--- src/rtl/sobel_pkg.sv ---
// sobel_pkg: shared FSM state encoding and window-depth helper for the Sobel frame controller.
package sobel_pkg;

    typedef enum logic [2:0] {
        S_IDLE,
        S_FILL,
        S_RUN,
        S_FLUSH,
        S_DONE
    } sobel_state_t;

    // Pixels needed before the 3x3 window centre reaches (0,0); also the flush length.
    function automatic int fill_depth(input int img_w);
        return img_w + 1;
    endfunction

endpackage

--- src/rtl/sobel_pos_cnt.sv ---
// sobel_pos_cnt: raster row/column tracker for output centres, with registered valid/border/sof/eol.
module sobel_pos_cnt #(
    parameter int IMG_W = 64,
    parameter int IMG_H = 64
) (
    input  logic clock_i,
    input  logic reset_i,
    input  logic clr_i,
    input  logic adv_i,
    output logic valid_o,
    output logic border_o,
    output logic sof_o,
    output logic eol_o
);

    localparam int COL_W = $clog2(IMG_W);
    localparam int ROW_W = $clog2(IMG_H);
    localparam logic [COL_W-1:0] COL_LAST = COL_W'(IMG_W - 1);
    localparam logic [ROW_W-1:0] ROW_LAST = ROW_W'(IMG_H - 1);

    logic [COL_W-1:0] col_q, col_d;
    logic [ROW_W-1:0] row_q, row_d;
    logic valid_q, valid_d, border_q, border_d, sof_q, sof_d, eol_q, eol_d;
    logic col_end, row_end, at_edge;

    always_comb begin
        col_end  = col_q == COL_LAST;
        row_end  = row_q == ROW_LAST;
        at_edge  = row_q == '0 || row_end || col_q == '0 || col_end;
        col_d    = clr_i ? '0 : adv_i ? (col_end ? '0 : col_q + COL_W'(1)) : col_q;
        row_d    = clr_i ? '0 : (adv_i && col_end) ? (row_end ? '0 : row_q + ROW_W'(1)) : row_q;
        valid_d  = adv_i;
        border_d = adv_i && at_edge;
        sof_d    = adv_i && row_q == '0 && col_q == '0;
        eol_d    = adv_i && col_end;
    end

    always_ff @(posedge clock_i or posedge reset_i) begin
        if (reset_i) begin
            col_q    <= '0;
            row_q    <= '0;
            valid_q  <= 1'b0;
            border_q <= 1'b0;
            sof_q    <= 1'b0;
            eol_q    <= 1'b0;
        end else begin
            col_q    <= col_d;
            row_q    <= row_d;
            valid_q  <= valid_d;
            border_q <= border_d;
            sof_q    <= sof_d;
            eol_q    <= eol_d;
        end
    end

    assign valid_o  = valid_q;
    assign border_o = border_q;
    assign sof_o    = sof_q;
    assign eol_o    = eol_q;

endmodule

--- src/rtl/sobel_frame_ctrl.sv ---
// sobel_frame_ctrl: sequences one Sobel frame (window fill, streaming, zero-padded flush)
// and drives the line-buffer datapath strobes plus registered output qualifiers.
module sobel_frame_ctrl
    import sobel_pkg::*;
#(
    parameter int IMG_W = 64,
    parameter int IMG_H = 64
) (
    input  logic clock,
    input  logic reset,
    input  logic start,
    input  logic pix_valid,
    output logic pix_ready,
    output logic shift_en,
    output logic pad_sel,
    output logic out_valid,
    output logic out_border,
    output logic out_sof,
    output logic out_eol,
    output logic busy,
    output logic done
);

    localparam int FILL_DEPTH = fill_depth(IMG_W);
    localparam int PIX_W      = $clog2(IMG_W * IMG_H + 1);
    localparam int FL_W       = $clog2(FILL_DEPTH);
    localparam logic [PIX_W-1:0] FILL_LAST = PIX_W'(FILL_DEPTH - 1);
    localparam logic [PIX_W-1:0] PIX_LAST  = PIX_W'(IMG_W * IMG_H - 1);
    localparam logic [FL_W-1:0]  FL_LAST   = FL_W'(FILL_DEPTH - 1);

    sobel_state_t     state_q, state_d;
    logic [PIX_W-1:0] pix_cnt_q, pix_cnt_d;
    logic [FL_W-1:0]  fl_cnt_q, fl_cnt_d;
    logic             done_q, done_d;
    logic             accept, produce, launch;

    always_comb begin
        state_d   = state_q;
        pix_cnt_d = pix_cnt_q;
        fl_cnt_d  = fl_cnt_q;
        pix_ready = state_q == S_FILL || state_q == S_RUN;
        pad_sel   = state_q == S_FLUSH;
        accept    = pix_valid && pix_ready;
        shift_en  = accept || pad_sel;
        produce   = (state_q == S_RUN && accept) || pad_sel;
        launch    = start && state_q == S_IDLE;
        done_d    = state_q == S_DONE;
        case (state_q)
            S_IDLE: begin
                if (start) begin
                    state_d   = S_FILL;
                    pix_cnt_d = '0;
                    fl_cnt_d  = '0;
                end
            end
            S_FILL: begin
                if (accept) begin
                    pix_cnt_d = pix_cnt_q + PIX_W'(1);
                    state_d   = pix_cnt_q == FILL_LAST ? S_RUN : S_FILL;
                end
            end
            S_RUN: begin
                if (accept) begin
                    pix_cnt_d = pix_cnt_q + PIX_W'(1);
                    state_d   = pix_cnt_q == PIX_LAST ? S_FLUSH : S_RUN;
                end
            end
            S_FLUSH: begin
                fl_cnt_d = fl_cnt_q + FL_W'(1);
                state_d  = fl_cnt_q == FL_LAST ? S_DONE : S_FLUSH;
            end
            S_DONE: begin
                state_d   = S_IDLE;
                pix_cnt_d = '0;
                fl_cnt_d  = '0;
            end
            default: state_d = S_IDLE;
        endcase
    end

    always_ff @(posedge clock or posedge reset) begin
        if (reset) begin
            state_q   <= S_IDLE;
            pix_cnt_q <= '0;
            fl_cnt_q  <= '0;
            done_q    <= 1'b0;
        end else begin
            state_q   <= state_d;
            pix_cnt_q <= pix_cnt_d;
            fl_cnt_q  <= fl_cnt_d;
            done_q    <= done_d;
        end
    end

    assign busy = state_q != S_IDLE;
    assign done = done_q;

    sobel_pos_cnt #(
        .IMG_W(IMG_W),
        .IMG_H(IMG_H)
    ) u_pos (
        .clock_i (clock),
        .reset_i (reset),
        .clr_i   (launch),
        .adv_i   (produce),
        .valid_o (out_valid),
        .border_o(out_border),
        .sof_o   (out_sof),
        .eol_o   (out_eol)
    );

endmodule

--- config.mk ---
export PLATFORM = ihp-sg13g2
export DESIGN_NAME = sobel_frame_ctrl
export DESIGN_NICKNAME = d
export VERILOG_FILES = /design/src/rtl/sobel_pkg.sv /design/src/rtl/sobel_pos_cnt.sv /design/src/rtl/sobel_frame_ctrl.sv
export SDC_FILE = /design/constraint.sdc
export NUM_CORES = 1
export LEC_CHECK = 0
export BUFFER_PORTS_ARGS = -buffer_cell sg13g2_buf_2
export CAP_MARGIN = 20
export CORE_UTILIZATION = 62
export DETAILED_ROUTE_END_ITERATION = 12
export PLACE_DENSITY_LB_ADDON = 0.25
export SLEW_MARGIN = 40
export SYNTH_ARGS = -nofsm -noshare
export SYNTH_HDL_FRONTEND = slang
export SYNTH_SLANG_ARGS = --single-unit
--- constraint.sdc ---
create_clock -name clock -period 2.4 [get_ports clock]
set_clock_uncertainty 0.2 [all_clocks]
set_input_delay 0.48 -clock clock [delete_from_list [all_inputs] [get_ports clock]]
set_output_delay 0.48 -clock clock [all_outputs]
set_load 0.02 [all_outputs]
* After elaboration in Yosys (flattened, before gate mapping)
Index checks and enable logic that the tools add are counted.
Cells by class: add/subtract/negate cells 4, $mul 0, div/mod/pow operators 0, $lt $le $gt $ge 0, equality and inequality tests 13, shift-type cells 0, multiplexer cells 18, bitwise gates (word level) 0, reductions and logical operators 25
Operators with widths (number):
- case mux 13 bit (3 select lines) | 1
- 2-to-1 mux 6 bit | 6
- 2-to-1 mux 13 bit | 2
- case mux 7 bit (3 select lines) | 1
- adder 13 x 1 -> 13 bit, second input constant | 1
- equality test 13 x 12 -> 1 bit, second input constant | 1
- equality test 13 x 7 -> 1 bit, second input constant | 1
- adder 6 x 1 -> 6 bit, second input constant | 2
- equality test 6 bit, second input constant | 2
- zero test 6 bit | 2
- 2-to-1 mux 3 bit | 4
- case mux 3 bit (4 select lines) | 1
- nonzero test 3 bit | 3
- adder 7 x 1 -> 7 bit, second input constant | 1
- equality test 7 bit, second input constant | 1
- logical AND 1 bit | 7
- 2-to-1 mux 7 bit | 1
- equality test 3 x 2 -> 1 bit, second input constant | 2
- logical OR 1 bit | 6
- inequality test 2 bit, second input constant | 3
- AND reduction 3 bit | 2
- nonzero test 2 bit | 2
- equality test 3 x 1 -> 1 bit, second input constant | 1
- equality test 3 bit, second input constant | 1
- 6 further kinds | 6
Word-level totals: register bits 40, latch bits 0, RAM bits 0, ROM bits 0, input bits 4, output and inout bits 9, word-level logic and storage cells 70, memories 0

* Depth between registers and ports, before layout
Gate-level depths: netlist of run 1.
depth after elaboration 8, mapped depth 7, mapped depth without buffers 5

* Hierarchy
A second synthesis of run 1 with hierarchy kept.
Second synthesis, totals: cell total of the unflattened synthesis 234, area, all modules 3888.1 um2
Modules (own cells, without submodules):
- sobel_frame_ctrl | instances 1, cells each 150, area each 2414.9 um2, sequential area each 1175.7 um2
- sobel_pos_cnt | instances 1, cells each 84, area each 1473.2 um2, sequential area each 783.8 um2

* Worst setup path before layout of run 1
OpenSTA, ideal clock, no wires.
kind in2out, start point input port pix_valid, end point output port shift_en, data arrival time 0.879 ns, required time 1.720 ns, setup slack 0.841 ns, cell stages on the path 3, path buffers 0, cells stage by stage nor2b_1 > nand2_1 > nand2_1
On the way: longest elaborated chain between the ends 2
RTL lines:
- from (decl) | line sobel_frame_ctrl.sv:12 | input logic pix_valid,
- logical AND 1 bit | line sobel_frame_ctrl.sv:43 | accept = pix_valid && pix_ready;
- logical OR 1 bit | line sobel_frame_ctrl.sv:44 | shift_en = accept || pad_sel;
- to (decl) | line sobel_frame_ctrl.sv:14 | output logic shift_en,
No other way between the ends.

* Final worst setup path of run 1
start point register state_q[0], end point output port pix_ready
On the way: longest elaborated chain between the ends 2, elaborated cells between the ends (all ways) 3, those cells by class 2 x eq/ne; 1 x reduce/logical
RTL lines:
- from (decl) | line sobel_frame_ctrl.sv:31 | sobel_state_t state_q, state_d;
- from (signal assigned) | line sobel_frame_ctrl.sv:88 | state_q <= state_d;
- equality test 3 x 1 -> 1 bit or equality test 3 x 2 -> 1 bit (tied branches) | line sobel_frame_ctrl.sv:41 | pix_ready = state_q == S_FILL || state_q == S_RUN;
- logical OR 1 bit * | line sobel_frame_ctrl.sv:41
- to (decl) | line sobel_frame_ctrl.sv:13 | output logic pix_ready,
Every way passes the cells marked *; elsewhere a longest branch is shown, timed or not.

==> metrics.md, run 1 <==
| Metric | Value |
|---|---|
| Run status | `complete, no violations` |
| Root buffer cell | `buf_4` |
| Share of cells above drive strength 1 | `7.92%` |
| Area occupied by registers | `1960 um2` |
| Post-synth cell types | `28` |
| Diode count | `0` |
| Fillers | `282` |
| Syn Inst Count | `242` |
| Dominant synthesized flop cell | `dfrbpq_1` |
| Via count | `1759` |
| Post-route DRC | `0` |
| Metal4 wire len | `141 um` |
| Clk slew on worst S/H paths | `0.04 ns` |
| Wl on Metal2 | `between 3000 and 4000 um` |
| Fin Setup TNS | `0 ns` |
| Core Region | `5950 um2` |
| Sequential area share after synthesis | `50.2%` |
| Ys Warns | `1` |
| Initial antenna violation count | `0` |
| Clock tree sinks | `40` |
| Skew-Pair Late Insertion Delay | `approximately 0.22 ns` |
| Layout area overhead | `5.95%` |
| Overall Global Routing Usage | `6.86%` |
| CTS H-tree lvls | `3` |
| Crit path capture type | `output pin` |
| Vias per Instance | `6.64` |
| Max-fanout violation count | `0` |
| Power density over the cells | `~340 nW/um2` |
| Syn_nets | `246` |
| GPL Wtd Cong | `0.449` |
| Row count | `20` |
| Final worst-path cycle share | `between 80% and 90%` |
| DP HPWL | `4240 um` |
| Synthesized cell area | `3910 um2` |
| Crit path required time | `1.72 ns` |
| Endpoints failing hold | `0` |
| Measured slew at the worst slew-check pin | `0.346 ns` |
| Placed Cells | `256` |
| Antenna violation net count after detailed routing | `0` |
| Die X | `114 um` |
| WP data arrival | `1.24 ns` |
| Crit Path Class | `reg2out` |
| CTS max path bufs | `2` |
| Routed len/inst | `around 22 um` |
| 1st-pass router iterations | `4` |
| TAP cells | `0` |
| Boundary pin count | `13` |
| Hold buffers post-CTS | `0` |
| # nets final | `271` |
| Max_slew headroom | `86.2%` |
| First-pass GRT wire length | `10000 um` |
| Number of max-cap violations | `0` |
| Routed WL | `around 5900 um` |
| Crit path time final | `approximately 1.9 ns` |
| RSZ-0062 raised after global routing | `false` |
| Metal3 wire len | `2520 um` |
| Synthesized flop and latch total | `40` |
| Die area | `13100 um2` |
| CTS tree | `built` |
| Leak | `approximately 0.13 uW` |
| Vert. Die Dim | `114 um` |
| Final Max Tran Viols | `0` |
| Peak supply drop | `~3.0 mV` |
| TritonCTS Buffers | `9` |
| I/O Buffers | `12` |
| Crit Path Max Fanout | `8` |
| Final setup violation count | `0` |
| Starting density of the core | `roughly 66%` |
| Largest net degree at the start of global routing | `9` |
| Hold Crit Class | `reg2reg` |
| Overflow after GRT | `0` |
| Synth Area per Inst | `roughly 16 um2` |
| Non-Filler Instances | `265` |
| Hold Path Depth | `1` |
| Post-CTS sizing | `0` |
| R2R depth | `5` |
| Area of the multi-input gates | `1750 um2` |
| Crit start category | `flip-flop` |
| Max Clk Rate | `around 520 MHz` |
| Iteration-0 DRC Markers | `100` |
| Min Hold Slack | `0.0827 ns` |
| Number of global-route vias before repair | `1756` |
| Post-CTS Setup Bufs | `0` |
## path summary, 6_finish.rpt
| path | endpoint | start | slack [ns] |
|---|---|---|---|
| max reg2reg | pix_cnt_q[7]$_DFFE_PP0P_ | state_q[0]$_DFFE_PP0P_ | 0.75 |
| max in group asynchronous | fl_cnt_q[4]$_DFFE_PP0P_ | reset | 1.12 |
| min | state_q[1]$_DFFE_PP0P_ | state_q[2]$_DFFE_PP0P_ | 0.08 |
| min reg2reg | state_q[1]$_DFFE_PP0P_ | state_q[2]$_DFFE_PP0P_ | 0.08 |
| max | pix_ready | state_q[0]$_DFFE_PP0P_ | 0.48 |
| min in group asynchronous | u_pos.row_q[2]$_DFFE_PP0P_ | reset | 0.41 |
## worst max-delay path, cell delays in order (launching register included)
cell and delay [ns]:
dfrbpq_1 0.20, buf_1 0.17, xor2_1 0.35, nor2b_1 0.19
buf_2 0.12
## placed cells by master, fill, tap and decap left out, types with 4 or more instances in the layout
cell,instances
nand2_1,19
inv_1,16
nor2_1,20
and2_1,9
or3_1,4
nand4_1,13
nand3b_1,4
nor4_1,5
nor3_1,6
a21oi_1,12
and4_1,6
or4_1,5
xor2_1,9
buf_1,14
buf_4,9
dfrbpq_1,40
o21ai_1,22
nand2b_1,6
xnor2_1,5
nand3_1,12
buf_2,12
nor2b_1,5
## synthesized netlist by cell type (all sizes together) (6+ instances only)
master	n	area (um2)
and2	9	81.6
xor2	9	131
nand3	12	109
nand2b	6	54.4
and4	6	87.1
nand4	13	142
dfrbpq	40	1960
nor3	6	54.4
inv	16	87.1
nand2	19	138
a21oi	12	109
buf	12	109
o21ai	22	200
nor2	20	145
## final cells by class
class                   count  share of cell area, %
clock buffers               9                   3.16
flip-flops and latches     40                   47.3
repair buffers             26                   5.09
multi-input cells         174                   42.3
inverters                  16                   2.10
## where the power goes
group          internal [uW]  switching, uW
sequential               963           45.2
clock                    137            140
combinational           59.8           62.0
total                   1160            247
## stage by stage
step / utilization (%) / total power (uW) / worst slack (ns) / area, um2
finish: 69.5 / 1410 / 0.478 / 4140
global route: 69.5 / 1470 / 0.303 / 4140
CTS: 69.5 / 1420 / 0.455 / 4140
detailed placement: 67.3 / 1140 / 0.579 / 4010
global placement: 67.3 / 1140 / 0.611 / 4010
floorplan: - / 1100 / 0.816 / 3910
## logic make-up (layout without fill, tap and decap cells)
| kind of cell | count (synthesis) | count (layout) | share of synthesized area (%) |
|---|---|---|---|
| and+or+nand+nor | 119 | 119 | 29.2 |
| DFF | 40 | 40 | 50.2 |
| xor gates and xnor gates | 14 | 14 | 5.20 |
| AOI/OAI and AO/OA | 39 | 39 | 9.47 |
| buffers and inverters | 28 | 51 | 5.02 |
| muxes | 2 | 2 | 0.929 |
## sequential cells by signal, indices dropped and copies added, names as in the netlist
name,cells
u_pos.col_q,6
state_q,3
pix_cnt_q,13
u_pos.border_o,1
u_pos.valid_o,1
u_pos.sof_o,1
u_pos.row_q,6
fl_cnt_q,7
done,1
u_pos.eol_o,1
## metal layers
layer	share of wire, %	global-route usage [%]	vias to the layer above
Metal3	43	10.2	23
Metal2	54	18.2	812
Metal5	0.43	0	-
Metal1	-	-	922
Metal4	2.4	0	2
No activity file was read; power rests on OpenSTA's default activity.
==> run 2: changes to the inputs <==
- CORE_UTILIZATION: 62 -> 54
- clock period: 2.4 -> 1.6 ns (I/O delays scaled with it)
==> run 2 against run 1 <==
  * Critical endpoint unchanged
  * Design area rose by 2.8%
  * Critical path depth did not move
  * Final cell count grew 4.5%
  * Register-to-register slack got worse by 0.56 ns
  * Via count down 0.68%
  * Die area up 10%
  * Largest power group unchanged
  * Clock power is 51% higher
==> metrics.md, run 2 (synthesis results as in run 1) <==
| Metric | Value |
|---|---|
| Run status | `complete, no violations` |
| Crit path capture type | `output pin` |
| DP HPWL | `approximately 4500 um` |
| WP data arrival | `0.97 ns` |
| Crit Path Class | `reg2out` |
| Worst slack, placed | `0.123 ns` |
| Skew-Pair Late Insertion Delay | `0.23 ns` |
| Final Max Tran Viols | `0` |
| Number of global-route vias before repair | `1718` |
| Measured slew at the worst slew-check pin | `0.301 ns` |
| GPL Wtd Cong | `0.448` |
| Post-route DRC | `0` |
| Final setup violation count | `0` |
| Number of max-cap violations | `0` |
| CTS H-tree lvls | `3` |
| Final worst-path cycle share | `~93%` |
| Max-fanout violation count | `0` |
| Reg2Reg Setup Slack | `0.19 ns` |
| Overflow after GRT | `0` |
| Initial antenna violation count | `0` |
| Crit path required time | `1.08 ns` |
| Metal3 wire len | `between 2000 and 3000 um` |
| CP bufs+invs | `2` |
| GRT busiest layer | `Metal2` |
| Worst path cell trace | `xor2_1 > buf_2 > nor2b_1 > buf_2` |
| Power density over the cells | `~500 nW/um2` |
| I/O Buffers | `12` |
| Hold Crit Class | `in2reg` |
| TritonCTS Buffers | `9` |
| GR Layer Usage Metal4 | `0%` |
| Die area | `14400 um2` |
| Leading cell types in the layout, fill and taps excluded | `dfrbpq_1 (40), o21ai_1 (22), nor2_1 (20), buf_1 (20), nand2_1 (19)` |
| Most common cell after layout, fill and taps aside | `dfrbpq_1` |
| Antenna violation net count after detailed routing | `0` |
| Crit-path leading delay family | `buffers and inverters` |
| Routed len/inst | `between 20 and 25 um` |
| CTS max path bufs | `2` |
| Row count | `22` |
| Overall Global Routing Usage | `6.21%` |
| Via count | `1747` |
| Share of cells above drive strength 1 | `around a tenth` |
| Vias per Instance | `around 6.3` |
| CTS tree | `built` |
| Largest net degree at the start of global routing | `9` |
| CP dominant cell by count | `buf_2` |
| Fillers | `roughly 380` |
| Crit start category | `flip-flop` |
| Metal3 GRT Util | `9.21%` |
| RSZ-0062 raised after global routing | `false` |
| Boundary pin count | `13` |
| Diode count | `0` |
| Iteration-0 DRC Markers | `96` |
| Max Clk Rate | `670 MHz` |
| Die X | `120 um` |
| Wl on Metal2 | `3370 um` |
| Core Region | `7030 um2` |
| CP max-delay cell | `dfrbpq_1` |
| Fin Setup TNS | `0 ns` |
| Crit path time final | `between 1 and 1.5 ns` |
| Crit Path Max Fanout | `6` |
| Max_slew headroom | `88.0%` |
| Leak | `0.194 uW` |
| CP peak stage delay | `0.22 ns` |
| Metal4 wire len | `122 um` |
| Clk slew on worst S/H paths | `0.04 ns` |
| Top flop regs | `pix_cnt_q x13, fl_cnt_q x7` |
| Vert. Die Dim | `120 um` |
| Peak supply drop | `around 3.8 mV` |
| TAP cells | `0` |
| Layout area overhead | `8.92%` |
| 1st-pass router iterations | `4` |
| Top reg by flops | `pix_cnt_q` |
| Endpoints failing hold | `0` |
| Setup WS post-layout | `0.108 ns` |
| Metal2 Usage GRT | `16.5%` |
| Starting density of the core | `between 50% and 60%` |
| Root buffer cell | `buf_4` |
| Routed WL | `between 6000 and 7000 um` |
| Max reg flops | `13` |
| # nets final | `283` |
| Clock tree sinks | `40` |
| First-pass GRT wire length | `9970 um` |
run 2: final timing paths:
check | to | start | cells after the start
worst min-delay path | state_q[1]$_DFFE_PP0P_ | pix_valid | 3
worst min register to register | fl_cnt_q[6]$_DFFE_PP0P_ | fl_cnt_q[6]$_DFFE_PP0P_ | 2
worst max-delay path | pix_ready | state_q[0]$_DFFE_PP0P_ | 4
min in group asynchronous | fl_cnt_q[2]$_DFFE_PP0P_ | reset | 2
max in group asynchronous | u_pos.row_q[0]$_DFFE_PP0P_ | reset | 4
worst max register to register | u_pos.row_q[4]$_DFFE_PP0P_ | state_q[2]$_DFFE_PP0P_ | 6
run 2: worst reg2reg max path: stages (launching register included):
cell,delay (ns)
dfrbpq_1,0.24
nor2b_1,0.20
nand4_1,0.14
buf_1,0.16
inv_1,0.11
nand3b_1,0.13
a21oi_1,0.11
run 2: cell type report:
cell class / instances / area, um2 / share of cell area [%]
clock buffer: 9 / 131 / 3.07
timing repair buffer: 38 / 323 / 7.59
multi-input combinational: 174 / 1750 / 41.2
sequential: 40 / 1960 / 46.1
inverter: 16 / 87.1 / 2.05
run 2: repair_timing:
item                                    CTS  global route
setup buffers                             3             1
hold buffers                              0             0
cloned                                    0             0
gates resized for setup                   0             4
pin swaps                                 1             1
endpoints found under the setup margin    2             3
run 2: power breakdown:
group	switching, uW	internal (uW)
sequential	69.0	1440
combinational	93.6	93.8
clock	213	206
run 2: stage by stage:
stage	power, uW	util, %	area, um2	hold slack [ns]	std cells
after floorplan	1650	-	3910	0.0911	242
after global placement	1710	58.2	4090	0.109	264
after detailed placement	1720	58.2	4090	0.115	264
after CTS	2140	60.3	4240	0.109	276
after global routing	2210	60.6	4250	0.102	277
final	2120	60.6	4250	0.122	277
run 2: routing by layer:
metal   part of all wire, %  up-vias
Metal5                    0        -
Metal4                  2.0        0
Metal3                   42       19
Metal2                   56      776
Metal1                    -      952
==> run 3: changes to the inputs <==
- CORE_ASPECT_RATIO: not set -> 0.7
- CORE_MARGIN: not set -> 24
- TNS_END_PERCENT: not set -> 30
==> run 3 against run 2 <==
  * Die area grew 24%
  * Final cell count rose by 0.36%
  * Power increased by 1.0%
  * Global-route usage is 0.70 points lower
  * Flip-flop and latch count stayed put
  * Design area decreased by 0.21%
  * Largest power group unchanged
  * Highest routed layer unchanged
==> metrics.md, run 3 (synthesis results as in run 1) <==
| Metric | Value |
|---|---|
| Run status | `complete, no violations` |
| Largest net degree at the start of global routing | `9` |
| Final worst-path cycle share | `91.9%` |
| CTS max path bufs | `2` |
| Max reg flops | `13` |
| Crit path time final | `1.47 ns` |
| Via count | `1769` |
| Share of cells above drive strength 1 | `8.99%` |
| R2R Path End | `pix_cnt_q[11]$_DFFE_PP0P_` |
| CP bufs+invs | `1` |
| Fillers | `372` |
| RSZ-0062 raised after global routing | `false` |
| Initial antenna violation count | `0` |
| Final Max Tran Viols | `0` |
| Number of global-route vias before repair | `1801` |
| Setup WS post-layout | `0.130 ns` |
| Top reg by flops | `pix_cnt_q` |
| CP startpoint | `state_q[0]$_DFFE_PP0P_` |
| Root buffer cell | `buf_4` |
| Hold buffers post-CTS | `0` |
| Overall Global Routing Usage | `5.51%` |
| RR Startpoint | `state_q[0]$_DFFE_PP0P_` |
| TritonCTS Buffers | `9` |
| CTS H-tree lvls | `3` |
| I/O Buffers | `12` |
| Overflow after GRT | `0` |
| Starting density of the core | `a little under three fifths` |
| Vias per Instance | `~6.4` |
| Worst path cell trace | `xor2_1 > nand2_1 > nand2_1 > buf_2` |
| Die X | `150 um` |
| Skew-Pair Late Insertion Delay | `0.23 ns` |
| Vert. Die Dim | `119 um` |
| Max Clk Rate | `around 680 MHz` |
| Hold Crit Class | `reg2reg` |
| Layout area overhead | `8.69%` |
| CP dominant cell by count | `nand2_1` |
| Final setup violation count | `0` |
| Boundary pin count | `13` |
| Fin Setup TNS | `0 ns` |
| 1st-pass router iterations | `4` |
| Core Region | `roughly 6900 um2` |
| Crit-path leading delay family | `flip-flops` |
| Measured slew at the worst slew-check pin | `around 0.31 ns` |
| TAP cells | `0` |
| DP HPWL | `5130 um` |
| CTS tree | `built` |
| Crit Path Max Fanout | `6` |
| R2R depth | `6` |
| Most common cell after layout, fill and taps aside | `dfrbpq_1` |
| Leading cell types in the layout, fill and taps excluded | `dfrbpq_1 (40), buf_1 (24), o21ai_1 (22), nor2_1 (20), nand2_1 (19)` |
| Routed WL | `~6600 um` |
| Reg2Reg Setup Slack | `0.17 ns` |
| Crit path required time | `1.08 ns` |
| First-pass GRT wire length | `between 10000 and 15000 um` |
| CP Depth | `4` |
| Number of max-cap violations | `0` |
| Clock tree sinks | `40` |
| Crit path capture type | `output pin` |
| Post-route DRC | `0` |
| Row count | `18` |
| Iteration-0 DRC Markers | `129` |
| Top flop regs | `pix_cnt_q x13, fl_cnt_q x7` |
| # nets final | `284` |
| Power density over the cells | `504 nW/um2` |
| Endpoints failing hold | `0` |
| Leak | `about 0.18 uW` |
| CP peak stage delay | `0.24 ns` |
| GPL Wtd Cong | `0.455` |
| Diode count | `0` |
| Crit Path Class | `reg2out` |
| Die area | `17800 um2` |
| Antenna violation net count after detailed routing | `0` |
| Worst slack, placed | `0.111 ns` |
| Max-fanout violation count | `0` |
| Crit path to | `shift_en` |
| CP max-delay cell | `dfrbpq_1` |
| WP data arrival | `around 0.95 ns` |
| Max_slew headroom | `between 80% and 90%` |
| Clk slew on worst S/H paths | `0.04 ns` |
| Crit start category | `flip-flop` |
| Peak supply drop | `about 3.7 mV` |
| Routed len/inst | `23.9 um` |
-- run 3: how the worst min path moves through the flow --
stage | from | to | slack (ns) | cells past startpoint
floorplan | fl_cnt_q[6]$_DFFE_PP0P_ | fl_cnt_q[6]$_DFFE_PP0P_ | 0.09 | 2
global placement | fl_cnt_q[3]$_DFFE_PP0P_ | fl_cnt_q[3]$_DFFE_PP0P_ | 0.11 | 2
detailed placement | fl_cnt_q[6]$_DFFE_PP0P_ | fl_cnt_q[6]$_DFFE_PP0P_ | 0.11 | 2
CTS | pix_valid | state_q[0]$_DFFE_PP0P_ | 0.12 | 3
global route | pix_valid | state_q[0]$_DFFE_PP0P_ | 0.12 | 3
finish | fl_cnt_q[3]$_DFFE_PP0P_ | fl_cnt_q[3]$_DFFE_PP0P_ | 0.12 | 2
-- run 3: layer usage --
layer	part of all wire (%)	track usage, %	wire length [um]	up-vias
Metal2	51	13.0	3390	798
Metal5	0	0	0	-
Metal1	-	-	-	953
Metal4	1.0	0	68	0
Metal3	48	9.43	3180	18
-- run 3: area by class of cell --
cell class	instances	area (um2)	share of cell area, %
sequential	40	1960	46.2
multi-input combinational	174	1750	41.2
clock buffer	9	131	3.08
inverter	16	88.9	2.09
timing repair buffer	39	316	7.44
-- run 3: what timing repair did --
item / 4_1_cts / 5_1_grt
setup buffers: 0 / 2
resized for setup: 0 / 2
endpoints found under the setup margin: 0 / 3
-- run 3: tightest hold or removal path: cells and delay by family, from the launching register on --
kind / cells / cell delay [ns]
simple gates: 1 / 0.05
flops: 1 / 0.21
compound gates: 1 / 0.04
-- run 3: metrics by stage --
step           power (uW)  util, %  instances  area [um2]  hold WS [ns]
3_5_place_dp         1730     59.5        267        4100         0.115
5_1_grt              2230     61.6        278        4250         0.117
4_1_cts              2150     61.3        276        4230         0.122
3_3_place_gp         1720     59.5        267        4100         0.111
6_report             2140     61.6        278        4250         0.124
2_1_floorplan        1650        -        242        3910        0.0911
-- run 3: power breakdown --
part | internal [uW] | switching [uW]
logic | 92.7 | 106
clock network | 206 | 219
registers | 1440 | 73.6
total | 1740 | 399
